===== src/rtl/inst_encoder.sv =====
// RV32I instruction encoder with immediate checking and a small output FIFO.
// Packs opcode, register, funct and immediate fields into a 32-bit word. An immediate
// that is out of range or misaligned, or an illegal format, yields an addi x0,x0,0 NOP
// tagged with an error code. Results pass through one encode stage (s1) into a FIFO.
//
// Ports:
//   clk, reset                 clock, synchronous active-high reset
//   in_valid/in_ready          request handshake
//   in_fmt, in_opcode, in_rd, in_rs1, in_rs2, in_funct3, in_funct7, in_imm  request fields
//   out_valid/out_ready        FIFO head handshake
//   out_inst, out_err, out_err_code  head entry (zero while empty)
//   enc_count, err_count       saturating counts of good / error words delivered
module inst_encoder #(
  parameter int unsigned DEPTH = 2,
  parameter int unsigned CNT_W = 16
) (
  input  logic             clk,
  input  logic             reset,
  input  logic             in_valid,
  output logic             in_ready,
  input  logic [2:0]       in_fmt,
  input  logic [6:0]       in_opcode,
  input  logic [4:0]       in_rd,
  input  logic [4:0]       in_rs1,
  input  logic [4:0]       in_rs2,
  input  logic [2:0]       in_funct3,
  input  logic [6:0]       in_funct7,
  input  logic [31:0]      in_imm,
  output logic             out_valid,
  input  logic             out_ready,
  output logic [31:0]      out_inst,
  output logic             out_err,
  output logic [1:0]       out_err_code,
  output logic [CNT_W-1:0] enc_count,
  output logic [CNT_W-1:0] err_count
);

  localparam int unsigned PtrW = $clog2(DEPTH);
  localparam int unsigned CntW = $clog2(DEPTH + 1);
  localparam logic [31:0] Nop  = 32'h0000_0013;

  // Entry layout: {err, code[1:0], inst[31:0]}
  logic             s1_valid_q;
  logic [34:0]      s1_data_q;
  logic [34:0]      mem_q [DEPTH];
  logic [PtrW-1:0]  wr_ptr_q, rd_ptr_q;
  logic [CntW-1:0]  fifo_count_q;
  logic [CntW:0]    occupancy;
  logic             accept, push, pop;
  logic [31:0]      enc_inst;
  logic [1:0]       enc_code;
  logic signed [31:0] imm_s;
  logic [34:0]      head;

  assign imm_s = in_imm;

  // Registered state only, so in_ready never depends on out_ready.
  assign occupancy = {1'b0, fifo_count_q} + {{CntW{1'b0}}, s1_valid_q};
  assign in_ready  = occupancy < (CntW + 1)'(DEPTH);
  assign accept    = in_valid && in_ready;
  assign push      = s1_valid_q;
  assign out_valid = (fifo_count_q != '0);
  assign pop       = out_valid && out_ready;

  assign head         = mem_q[rd_ptr_q];
  assign out_inst     = out_valid ? head[31:0]  : '0;
  assign out_err_code = out_valid ? head[33:32] : '0;
  assign out_err      = out_valid ? head[34]    : 1'b0;

  // Field packing and immediate checks; misalignment is tested before range.
  always_comb begin
    enc_inst = '0;
    enc_code = 2'd0;
    case (in_fmt)
      3'd0: enc_inst = {in_funct7, in_rs2, in_rs1, in_funct3, in_rd, in_opcode};
      3'd1: begin
        enc_inst = {in_imm[11:0], in_rs1, in_funct3, in_rd, in_opcode};
        if (imm_s < -32'sd2048 || imm_s > 32'sd2047) enc_code = 2'd1;
      end
      3'd2: begin
        enc_inst = {in_imm[11:5], in_rs2, in_rs1, in_funct3, in_imm[4:0], in_opcode};
        if (imm_s < -32'sd2048 || imm_s > 32'sd2047) enc_code = 2'd1;
      end
      3'd3: begin
        enc_inst = {in_imm[12], in_imm[10:5], in_rs2, in_rs1, in_funct3, in_imm[4:1],
                    in_imm[11], in_opcode};
        if (in_imm[0])                                     enc_code = 2'd2;
        else if (imm_s < -32'sd4096 || imm_s > 32'sd4094) enc_code = 2'd1;
      end
      3'd4: begin
        enc_inst = {in_imm[31:12], in_rd, in_opcode};
        if (in_imm[11:0] != 12'd0) enc_code = 2'd1;
      end
      3'd5: begin
        enc_inst = {in_imm[20], in_imm[10:1], in_imm[11], in_imm[19:12], in_rd, in_opcode};
        if (in_imm[0])                                             enc_code = 2'd2;
        else if (imm_s < -32'sd1048576 || imm_s > 32'sd1048574)   enc_code = 2'd1;
      end
      3'd6: begin
        enc_inst = {in_funct7, in_imm[4:0], in_rs1, in_funct3, in_rd, in_opcode};
        if (in_imm[31:5] != 27'd0) enc_code = 2'd1;
      end
      default: enc_code = 2'd3;
    endcase
    if (enc_code != 2'd0) enc_inst = Nop;
  end

  // Storage array carries no reset; out_valid gates everything read from it.
  always_ff @(posedge clk) begin
    if (push) mem_q[wr_ptr_q] <= s1_data_q;
  end

  always_ff @(posedge clk) begin
    if (reset) begin
      s1_valid_q   <= 1'b0;
      s1_data_q    <= '0;
      wr_ptr_q     <= '0;
      rd_ptr_q     <= '0;
      fifo_count_q <= '0;
      enc_count    <= '0;
      err_count    <= '0;
    end else begin
      s1_valid_q <= accept;
      if (accept) s1_data_q <= {enc_code != 2'd0, enc_code, enc_inst};
      if (push) wr_ptr_q <= (wr_ptr_q == PtrW'(DEPTH - 1)) ? '0 : wr_ptr_q + 1'b1;
      if (pop)  rd_ptr_q <= (rd_ptr_q == PtrW'(DEPTH - 1)) ? '0 : rd_ptr_q + 1'b1;
      if (push && !pop)      fifo_count_q <= fifo_count_q + 1'b1;
      else if (!push && pop) fifo_count_q <= fifo_count_q - 1'b1;
      if (pop && !head[34] && enc_count != '1) enc_count <= enc_count + 1'b1;
      if (pop && head[34]  && err_count != '1) err_count <= err_count + 1'b1;
    end
  end

endmodule


===== config.mk =====
export PLATFORM = ihp-sg13g2
export DESIGN_NAME = inst_encoder
export DESIGN_NICKNAME = d
export VERILOG_FILES = /design/src/rtl/inst_encoder.sv
export SDC_FILE = /design/constraint.sdc
export NUM_CORES = 1
export LEC_CHECK = 0
export ABC_AREA = 0
export ABC_CLOCK_PERIOD_IN_PS = 1400
export BUFFER_PORTS_ARGS = -buffer_cell sg13g2_buf_2
export CELL_PAD_IN_SITES_DETAIL_PLACEMENT = 0
export CELL_PAD_IN_SITES_GLOBAL_PLACEMENT = 1
export CORE_MARGIN = 20
export CORE_UTILIZATION = 45
export CTS_CLUSTER_DIAMETER = 150
export DETAILED_ROUTE_END_ITERATION = 8
export PLACE_DENSITY_LB_ADDON = 0.1
export SETUP_SLACK_MARGIN = 0.15
export SYNTH_ARGS = -nofsm -noshare
export SYNTH_HDL_FRONTEND = slang
export SYNTH_SLANG_ARGS = --single-unit
export TNS_END_PERCENT = 20

===== constraint.sdc =====
create_clock -name clk -period 1.4 [get_ports clk]
set_input_delay 0.14 -clock clk [delete_from_list [all_inputs] [get_ports clk]]
set_output_delay 0.14 -clock clk [all_outputs]
set_load 0.005 [all_outputs]

# == Yosys cells after proc, flatten, opt, wreduce, memory -nomap -nowiden ==
# Memory sizes are Yosys's and may differ from the RTL's. A register that Yosys moved wholly into a read port is not among the register bits.
# Index checks and enable logic that the tools add are counted.
# word_totals
n_memories,1
rom_bits,0
ff_bits,72
out_inout_bits,69
inputBits,71
latchBits,0
ramBits,70
# op_classes
muxes,21
multipliers,0
n_addsub,7
reduce_logical,21
n_lt_le_gt_ge,7
n_eq_ne,8
shifts,0
bitwise_logic,0
n_div,0
# mem_list
name,depth,width,read_ports,rd_clocked_by_memory_dff,wr,line_no,source
mem_q,2,35,1,1,1,45,logic [34:0] mem_q [DEPTH];
# ops
op,n
32-bit one-hot mux with 7 select lines,1
32-bit 2-to-1 mux,2
"16-bit by 1-bit adder with 16-bit output, second input constant",2
"32-bit by 12-bit > comparator with 1-bit output, second input constant",1
"32-bit by 13-bit > comparator with 1-bit output, second input constant",1
"32-bit by 21-bit > comparator with 1-bit output, second input constant",1
"32-bit by 12-bit less-than comparator with 1-bit output, second input constant",1
"32-bit by 13-bit less-than comparator with 1-bit output, second input constant",1
"32-bit by 21-bit less-than comparator with 1-bit output, second input constant",1
"16-bit != test, second input constant",2
27-bit nonzero test,1
1-bit 2-to-1 mux,12
2-bit one-hot mux with 6 select lines,1
12-bit nonzero test,1
2-bit 2-to-1 mux,5
"3-bit == test, second input constant",3
1-bit logical AND,8
"3-bit by 2-bit == test with 1-bit output, second input constant",2
2-bit nonzero test,3
2-bit by 1-bit adder with 3-bit output,1
"3-bit by 1-bit == test with 1-bit output, second input constant",1
1-bit zero test,3
3-bit zero test,1
1-bit logical OR,3
5 further kinds,6

# == Logic depth before layout (Yosys ltp) ==
# Gate-level depths: netlist of run 1.
# depth
word_depth,7
mapped_depth,10
depth_no_buf,6

# == Worst setup path before layout of run 1 ==
# No wires, ideal clock.
# synth_timing
path_type,register to register
startpoint,register enc_count[1]
endpoint,register enc_count[9]
path_slack_ns,0.143
n_path_buf,1
stages_incl_launch_ff,8
arrival_ns,1.135
cell_sequence,dfrbpq_1 > and4_1 > buf_1 > nand4_1 > nor3_1 > nand3_1 > xor2_1 > nor2_1
# synth_via
elab_chain_len,2
# synth_lines
item,line_no,source
start: declaration,34,"output logic [CNT_W-1:0] enc_count,"
start signal: assignment,129,if (pop && !head[34] && enc_count != '1) enc_count <= enc_count + 1'b1;
branches (longest 2 deep; another with 16-bit by 1-bit adder with 16-bit output),--,
# Parallel ways; which one is timed is not known.
# A chain may end at the register's enable or synchronous reset.

==> metrics.cfg, run 1 <==
[worst_setup_path]
crit_path_end_kind=output port
crit_chain=buf_4, buf_8, buf_8, nand2b_1, a21oi_1, buf_2
slowest_stage=dfrbpq_2
path_class=reg2out
crit_top_cell=buf_8
crit_arrival_ns=1.16
worstPathRequired_ns=1.26
startpoint_type=flip-flop
cp_max_fo=8
max_stage_delay_ns=0.20

[floorplan]
die_width_um=210
initial_core_util_pct=46.3
die_h_um=210
tap_cells=0
core-area_mm2=0.0283
io_pins=140
dieArea_mm2=0.0443
row_count=44

[sta]
post-route-period-util_pct=92.5
worst_pin_slew_ns=0.328
clock_skew_ns=0.00754
grt_setup_unrepaired=yes
fin_tns_setup_ns=0
hold_violations=0
fmax_mhz=772
min_period_ns=1.30
setup_viol=0
fanout_violations=1
relSlewSlack_pct=86.9
hold_ws_ns=0.00961
timing_max_transition_violations_final=0

[pwr]
p_per_area_mw_per_mm2=639
fin_total_pwr_uw=11600
p_leak_uw=0.749
vdd_drop_max_v=0.00949

[grt]
grt_pass1_vias=6616
grt_max_degree=17
antenna_found_initial=0
track_usage_pct=8.66
grt_pass1_wl_um=44600
overflow=0

[synth]
ys_seq_area_share_pct=53.6
syn_inst=727
yosysTopAreaCellShare_pct=53.6
ys_seq_elements=143
synth.area.top_cells=dfrbpq_1, mux2_1, nand2_1
synth_area_per_cell_um2=18.0
syn_area_mm2=0.0131
synth.distinct_cells=31
yosys.area.top_type=dfrbpq_1
yosys_warnings=1

[clocking]
cts_buffers=49
clockBufferDepth=3
clock_latency_ns=0.37
clk_pin_slew_worst_paths_ns=0.03
htreeDepth=5
cts_root_buf=buf_8
clock_sinks=143
tritoncts=done

[min_path]
hold_class=in2reg
min-delay-start=in_rd[2]

[finish]
final_nets=1221
layout-drive-gt1-share_pct=21.9
final_common_cell=buf_2
antenna-diode-count=0
synthToLayoutAreaGrowth_pct=39.1
layout_common_cells=buf_2, tiehi, dfrbpq_1

[route]
dr.max_layer_used=Metal4
wl_metal2_um=15700
ant_nets=0
wl_per_cell_um=24.8
routed_via_density=5.36
metal3_length_um=12200
drtIter0Drc=267
firstDrtPassIters=4
wl_metal4_um=870
drt_wl_total_um=28800
drc_errors=0
via_count=6233

[place]
numPortBuffers=139
routabilityCongestion=0.598
hpwl_um=22100

[outcome]
violations=max-fanout violations
status=complete, but fails checks

[run]
max-cap-violations=0

==> worst max-delay path, delay by kind of cell, from the launching register on <==
| kind | cells | cell delay, ns |
|---|---|---|
| buffers and inverters | 4 | 0.35 |
| flip-flops | 1 | 0.20 |
| AO/OA/AOI/OAI | 1 | 0.14 |
| AND/OR/NAND/NOR | 1 | 0.09 |
==> synthesized netlist by cell type <==
| cell type | number |
|---|---|
| a21o_1 | 4 |
| a21oi_1 | 60 |
| a21oi_2 | 2 |
| a221oi_1 | 5 |
| a22oi_1 | 23 |
| and2_1 | 8 |
| and3_1 | 2 |
| and4_1 | 11 |
| buf_1 | 40 |
| buf_2 | 7 |
| buf_4 | 4 |
| buf_8 | 1 |
| dfrbpq_1 | 143 |
| inv_1 | 19 |
| mux2_1 | 82 |
| nand2_1 | 79 |
| nand2b_1 | 43 |
| nand3_1 | 12 |
| nand3b_1 | 1 |
| nand4_1 | 15 |
| nor2_1 | 63 |
| nor2b_1 | 6 |
| nor3_1 | 16 |
| nor3_2 | 1 |
| nor4_1 | 4 |
| nor4_2 | 4 |
| o21ai_1 | 44 |
| or2_1 | 2 |
| tiehi | 1 |
| xnor2_1 | 10 |
| xor2_1 | 15 |
==> layout make-up <==
| class | count | area, µm² |
|---|---|---|
| multi-input cells | 512 | 5610 |
| flip-flops and latches | 143 | 7020 |
| repair buffers | 282 | 2840 |
| clock inverters | 15 | 81.6 |
| fillers | 1429 | 10100 |
| clock buffers | 49 | 1500 |
| inverters | 19 | 105 |
| tie cells | 143 | 1040 |
==> state kept, by name, summed over array words and instances (netlist names), named ones only <==
register / flops
rd_ptr_q: 1
fifo_count_q: 2
mem_q: 70
s1_data_q: 35
wr_ptr_q: 1
enc_count: 16
err_count: 16
push: 1
==> through the flow <==
stage / util (%) / cells / area [µm²] / setup slack [ns]
after floorplan: - / 869 / 14100 / 0.143
after global placement: 55.6 / 1050 / 15700 / -0.0528
after detailed placement: 55.6 / 1050 / 15700 / -0.0856
after CTS: 63.4 / 1143 / 17900 / 0.113
after global routing: 64.4 / 1163 / 18200 / 0.0134
final: 64.4 / 1163 / 18200 / 0.105
==> worst paths after layout <==
kind | to | slack [ns] | cells past startpoint
worst min-delay path | s1_data_q[9] | 0.01 | 3
worst max register to register | enc_count[1] | 0.11 | 8
worst min register to register | err_count[14] | 0.30 | 2
worst max-delay path | out_err_code[1] | 0.10 | 6
==> cell families after synthesis <==
group                     Yosys count  synth area share [%]
buffers and inverters              71                  4.12
and+or+nand+nor                   267                  17.8
muxes                              82                  11.4
xor gates and xnor gates           25                  2.78
AOI/OAI and AO/OA                 138                  10.3
DFF                               143                  53.6
other                               1                0.0555
==> power by group <==
| group | switching, µW | internal [µW] |
|---|---|---|
| logic | 365 | 408 |
| clock network | 1490 | 3420 |
| registers | 90.5 | 5850 |
| total | 1940 | 9670 |
==> what timing repair did <==
action	in CTS	in global routing
setup buffers	13	18
pin swaps	13	15
endpoints found under the setup margin	75	88
hold buffers	16	2
gates resized for setup	48	18
hold endpoints to repair	17	2
==> per-layer routing <==
layer / vias to the layer above / track usage, %
Metal2: 2776 / 21.7
Metal1: 3354 / -
Metal5: - / 0
Metal4: 0 / 0.328
Metal3: 103 / 13.6
(Power assumes the default switching activity.)
==> run 2, diff against run 1 <==
--- a/config.mk
+++ b/config.mk
@@ -12,10 +12,11 @@
 export CELL_PAD_IN_SITES_GLOBAL_PLACEMENT = 1
 export CORE_MARGIN = 20
 export CORE_UTILIZATION = 45
+export CTS_BUF_LIST = sg13g2_buf_16
 export CTS_CLUSTER_DIAMETER = 150
 export DETAILED_ROUTE_END_ITERATION = 8
 export PLACE_DENSITY_LB_ADDON = 0.1
-export SETUP_SLACK_MARGIN = 0.15
+export SETUP_SLACK_MARGIN = 0.1
 export SYNTH_ARGS = -nofsm -noshare
 export SYNTH_HDL_FRONTEND = slang
 export SYNTH_SLANG_ARGS = --single-unit
==> run 2 against run 1 <==
Hold slack improved by 0.020 ns; the run still ends with max-fanout violations unresolved; die area unchanged; clock skew barely moved; critical path type unchanged; non-clock buffer count shrank 38.
==> metrics.cfg, run 2 (same netlist as run 1, synthesis figures left out) <==
[route]
via_count=6104
firstDrtPassIters=4
drtIter0Drc=259
routed_via_density=5.43
wl_metal2_um=15300
ant_nets=0
metal3_length_um=12200
wl_per_cell_um=25.1
drt_wl_total_um=28200
drc_errors=0
wl_metal4_um=718

[grt]
grt_pass1_vias=6485
grt_max_degree=17
overflow=0
track_usage_pct=8.52
antenna_found_initial=0
grt_pass1_wl_um=43900

[finish]
antenna-diode-count=0
synthToLayoutAreaGrowth_pct=39.2
fin_util_pct=64.4
layout-drive-gt1-share_pct=20.4
finalNonFillerCells=1125
reg_top3=mem_q (70), s1_data_q (35)
design_area_mm2=0.0182
final_common_cell=buf_2
final_nets=1183
layout_common_cells=buf_2, tiehi, dfrbpq_1
regMostFlops=mem_q
largest_reg_flops=70

[clocking]
clockBufferDepth=3
clock_latency_ns=0.29
tritoncts=done
htreeDepth=5
cts_buffers=49
clk_pin_slew_worst_paths_ns=0.02
clock_sinks=143
cts_root_buf=buf_16

[place]
hpwl_um=22100
routabilityCongestion=0.598
placed_cell_area_mm2=0.0157
place_inst=1050
numPortBuffers=139

[worst_setup_path]
cp_max_fo=8
crit_path_end_kind=output port
worstPathRequired_ns=1.26
crit_arrival_ns=1.13
crit_chain=buf_8, buf_4, buf_4, buf_4, nand2_1, a21oi_1, buf_2
path_class=reg2out
startpoint_type=flip-flop
max_stage_delay_ns=0.20
crit_top_cell=buf_4
slowest_stage=dfrbpq_2

[pwr]
intPower_uw=11300
p_comb_share_pct=5.2
p_leak_uw=0.758
sw_frac_of_total_pct=16.2
vdd_drop_max_v=0.0119
fin_total_pwr_uw=13500
switching_power_uw=2180
seqPwrFrac_pct=44.1
p_per_area_mw_per_mm2=740
clkPwrFrac_pct=50.7

[sta]
grt_setup_unrepaired=yes
min_period_ns=1.27
post-route-period-util_pct=90.9
fmax_mhz=786
worst_pin_slew_ns=0.306
timing_max_transition_violations_final=0
hold_ws_ns=0.0295
fanout_violations=1
setup_viol=0
clock_skew_ns=0.00776
relSlewSlack_pct=87.8
hold_violations=0

[floorplan]
core-area_mm2=0.0283
io_pins=140
dieArea_mm2=0.0443
die_width_um=210
row_count=44
die_h_um=210
tap_cells=0
initial_core_util_pct=46.3

[min_path]
hold_class=in2reg

[outcome]
status=complete, but fails checks
violations=max-fanout violations

[run]
max-cap-violations=0

-- run 2: worst paths after layout --
check | end | cells past startpoint | start | slack, ns
min reg2reg | err_count[14] | 2 | err_count[14] | 0.30
max | out_inst[13] | 7 | flip-flop | 0.13
min | push | 3 | in_valid | 0.03
max reg2reg | enc_count[9] | 7 | enc_count[1] | 0.13
-- run 2: final cells by class --
cell class	instances	area (µm²)
clock buffer	49	2220
tie	143	1040
sequential	143	7010
fill	1410	10100
clock inverter	15	81.6
multi-input combinational	512	5550
timing repair buffer	244	2190
inverter	19	105
-- run 2: critical path, delay by kind of cell, from the launching register on --
kind | cells | cell delay, ns
buf+inv | 5 | 0.51
compound gates | 1 | 0.08
simple gates | 1 | 0.05
flops | 1 | 0.20
-- run 2: stage by stage --
| step | setup TNS, ns | worst slack [ns] |
|---|---|---|
| 3_5_place_dp | -1.65 | -0.0856 |
| 6_report | 0 | 0.127 |
| 4_1_cts | 0 | 0.0866 |
| 2_1_floorplan | 0 | 0.143 |
| 5_1_grt | 0 | 0.0283 |
| 3_3_place_gp | -1.15 | -0.0528 |
-- run 2: power by group through the flow --
stage | registers, µW | logic (µW) | clock network (µW)
floorplan | 5950 | 436 | 0
global placement | 5970 | 652 | 0
detailed placement | 5980 | 667 | 0
CTS | 5950 | 683 | 6900
global route | 5970 | 770 | 7100
finish | 5950 | 695 | 6830
-- run 2: what timing repair did --
item,in CTS,in global routing
hold buffers,0,0
pin swaps,0,9
resized for setup,17,8
setup endpoints to repair,52,80
setup buffers,0,11
-- run 2: per-layer routing --
| metal | track usage (%) | part of all wire (%) | vias up |
|---|---|---|---|
| Metal1 | - | - | 3280 |
| Metal2 | 21.3 | 54 | 2727 |
| Metal3 | 13.5 | 43 | 97 |
| Metal4 | 0.209 | 2.5 | 0 |
| Metal5 | 0 | 0 | - |
==> run 3, diff against run 2 <==
--- a/config.mk
+++ b/config.mk
@@ -10,7 +10,6 @@
 export BUFFER_PORTS_ARGS = -buffer_cell sg13g2_buf_2
 export CELL_PAD_IN_SITES_DETAIL_PLACEMENT = 0
 export CELL_PAD_IN_SITES_GLOBAL_PLACEMENT = 1
-export CORE_MARGIN = 20
 export CORE_UTILIZATION = 45
 export CTS_BUF_LIST = sg13g2_buf_16
 export CTS_CLUSTER_DIAMETER = 150
==> run 3 against run 2 <==
The run still ends with max-fanout violations unresolved; via count up 0.56%; final cell count decreased by 0.27%; critical endpoint is now enc_count[14]; sequential share of layout area increased by 0.13 points.
==> metrics.cfg, run 3 (same netlist as run 1, synthesis figures left out) <==
[min_path]
min-delay-start=reset
min_path_cells=2
holdPathEnd=wr_ptr_q
hold_class=in2reg

[sta]
grt_setup_unrepaired=yes
worst_pin_slew_ns=0.337
setup_viol=0
timing_max_transition_violations_final=0
fmax_mhz=768
clock_skew_ns=0.00689
post-route-period-util_pct=93.0
setup_slack_ns=0.0973
hold_violations=0
fin_tns_setup_ns=0
min_period_ns=1.30
relSlewSlack_pct=86.5
fanout_violations=1

[place]
hpwl_um=22000
pre_cts_slack_ns=-0.0304
routabilityCongestion=0.623
numPortBuffers=139
placed_cell_area_mm2=0.0157

[outcome]
status=complete, but fails checks
violations=max-fanout violations

[route]
drtIter0Drc=274
routed_via_density=5.47
wl_per_cell_um=25.0
via_count=6138
drc_errors=0
ant_nets=0
drt_wl_total_um=28100
firstDrtPassIters=4

[finish]
synthToLayoutAreaGrowth_pct=38.7
final_nets=1180
regMostFlops=mem_q
design_area_mm2=0.0181
antenna-diode-count=0
largest_reg_flops=70
nFillCells=1402
final_common_cell=buf_2
layout-drive-gt1-share_pct=20.7
layout_common_cells=buf_2, tiehi, dfrbpq_1
reg_top3=mem_q (70), s1_data_q (35)
fin_util_pct=64.2

[grt]
track_usage_pct=9.03
use_metal3_pct=13.8
grt_pass1_wl_um=43800
antenna_found_initial=0
metal2_usage_pct=23.1
grt_max_degree=17
top_usage_layer=Metal2
grt_pass1_vias=6464
overflow=0
metal4_usage_pct=0.158

[floorplan]
dieArea_mm2=0.0422
io_pins=140
die_width_um=205
core-area_mm2=0.0283
die_h_um=205
initial_core_util_pct=46.3
tap_cells=0
row_count=44

[clocking]
cts_root_buf=buf_16
cts_buffers=49
clock_sinks=143
clk_pin_slew_worst_paths_ns=0.02
clockBufferDepth=3
htreeDepth=5
tritoncts=done
clock_latency_ns=0.29

[run]
max-cap-violations=0

[pwr]
p_leak_uw=0.767
fin_total_pwr_uw=13500
vdd_drop_max_v=0.0143
p_per_area_mw_per_mm2=743

[worst_setup_path]
r2r_start=enc_count[2]
path_class=reg2reg
startpoint_type=flip-flop
r2r_slack_ns=0.1
crit_arrival_ns=1.46
worstPathRequired_ns=1.55
crit_path_end_kind=flip-flop
reg2reg_depth=8
r2r-end=enc_count[14]
cp_max_fo=4

-- run 3: changes by cell type in the layout (fill, tap and decap cells not counted) --
cell,change
nor3_1,+1
buf_1,-7
dlygate4sd3_1,+1
nor2_2,+1
buf_4,+1
nor2_1,-1
nor4_1,+1
nor3_2,-1
nor4_2,-1
buf_2,+5
buf_8,-3
-- run 3: what timing repair did --
action                     in CTS  in global routing
gates resized for setup        23                  2
hold buffers                    1                  0
pin swaps                       2                  2
setup endpoints to repair      62                 69
gates cloned                    0                  0
setup buffers                   2                  3
hold endpoints to repair        1                  0
-- run 3: report_power, final --
part	internal [µW]	total, µW	switching [µW]
combinational	343	700	357
clock	5090	6830	1740
sequential	5860	5950	90.8
-- run 3: metrics by stage --
| step | instances | hold WS (ns) |
|---|---|---|
| 2_1_floorplan | 869 | 0.234 |
| 4_1_cts | 1119 | 0.0193 |
| 3_5_place_dp | 1052 | 0.297 |
| 3_3_place_gp | 1052 | 0.284 |
| 5_1_grt | 1122 | 0.0311 |
| 6_report | 1122 | 0.0404 |
-- run 3: worst max-delay path: stages (launching register included) --
cell and delay (ns):
dfrbpq_1 0.22, and4_1 0.19, nand4_1 0.16, buf_1 0.12, nor3_2 0.10, buf_1 0.13, and2_1 0.11, nor2_1 0.04
nor3_1 0.10
-- run 3: how the worst max path moves through the flow --
stage | slack, ns | to | from | cells past startpoint
finish | 0.1 | enc_count[14] | enc_count[2] | 8
global route | 0.001 | enc_count[6] | flip-flop | 6
CTS | 0.08 | s1_data_q[21] | fifo_count_q[0] | 8
detailed placement | -0.03 | s1_data_q[21] | in_imm[27] | 9
global placement | 0.002 | s1_data_q[22] | in_imm[27] | 9
floorplan | 0.14 | enc_count[9] | enc_count[1] | 7
-- run 3: metal layers --
metal | wire length [µm] | part of all wire (%) | up-vias
Metal4 | 802 | 2.9 | 2
Metal3 | 11900 | 42 | 121
Metal2 | 15400 | 55 | 2746
Metal5 | 1 | 0.0036 | -
Metal1 | - | - | 3269
-- run 3: layout make-up --
class / count / area (µm²) / share of cell area, %
clock buffer: 49 / 2220 / 12.3
clock inverter: 15 / 81.6 / 0.450
inverter: 19 / 105 / 0.580
multi-input combinational: 512 / 5540 / 30.5
sequential: 143 / 7010 / 38.6
tie: 143 / 1040 / 5.72
timing repair buffer: 241 / 2150 / 11.8
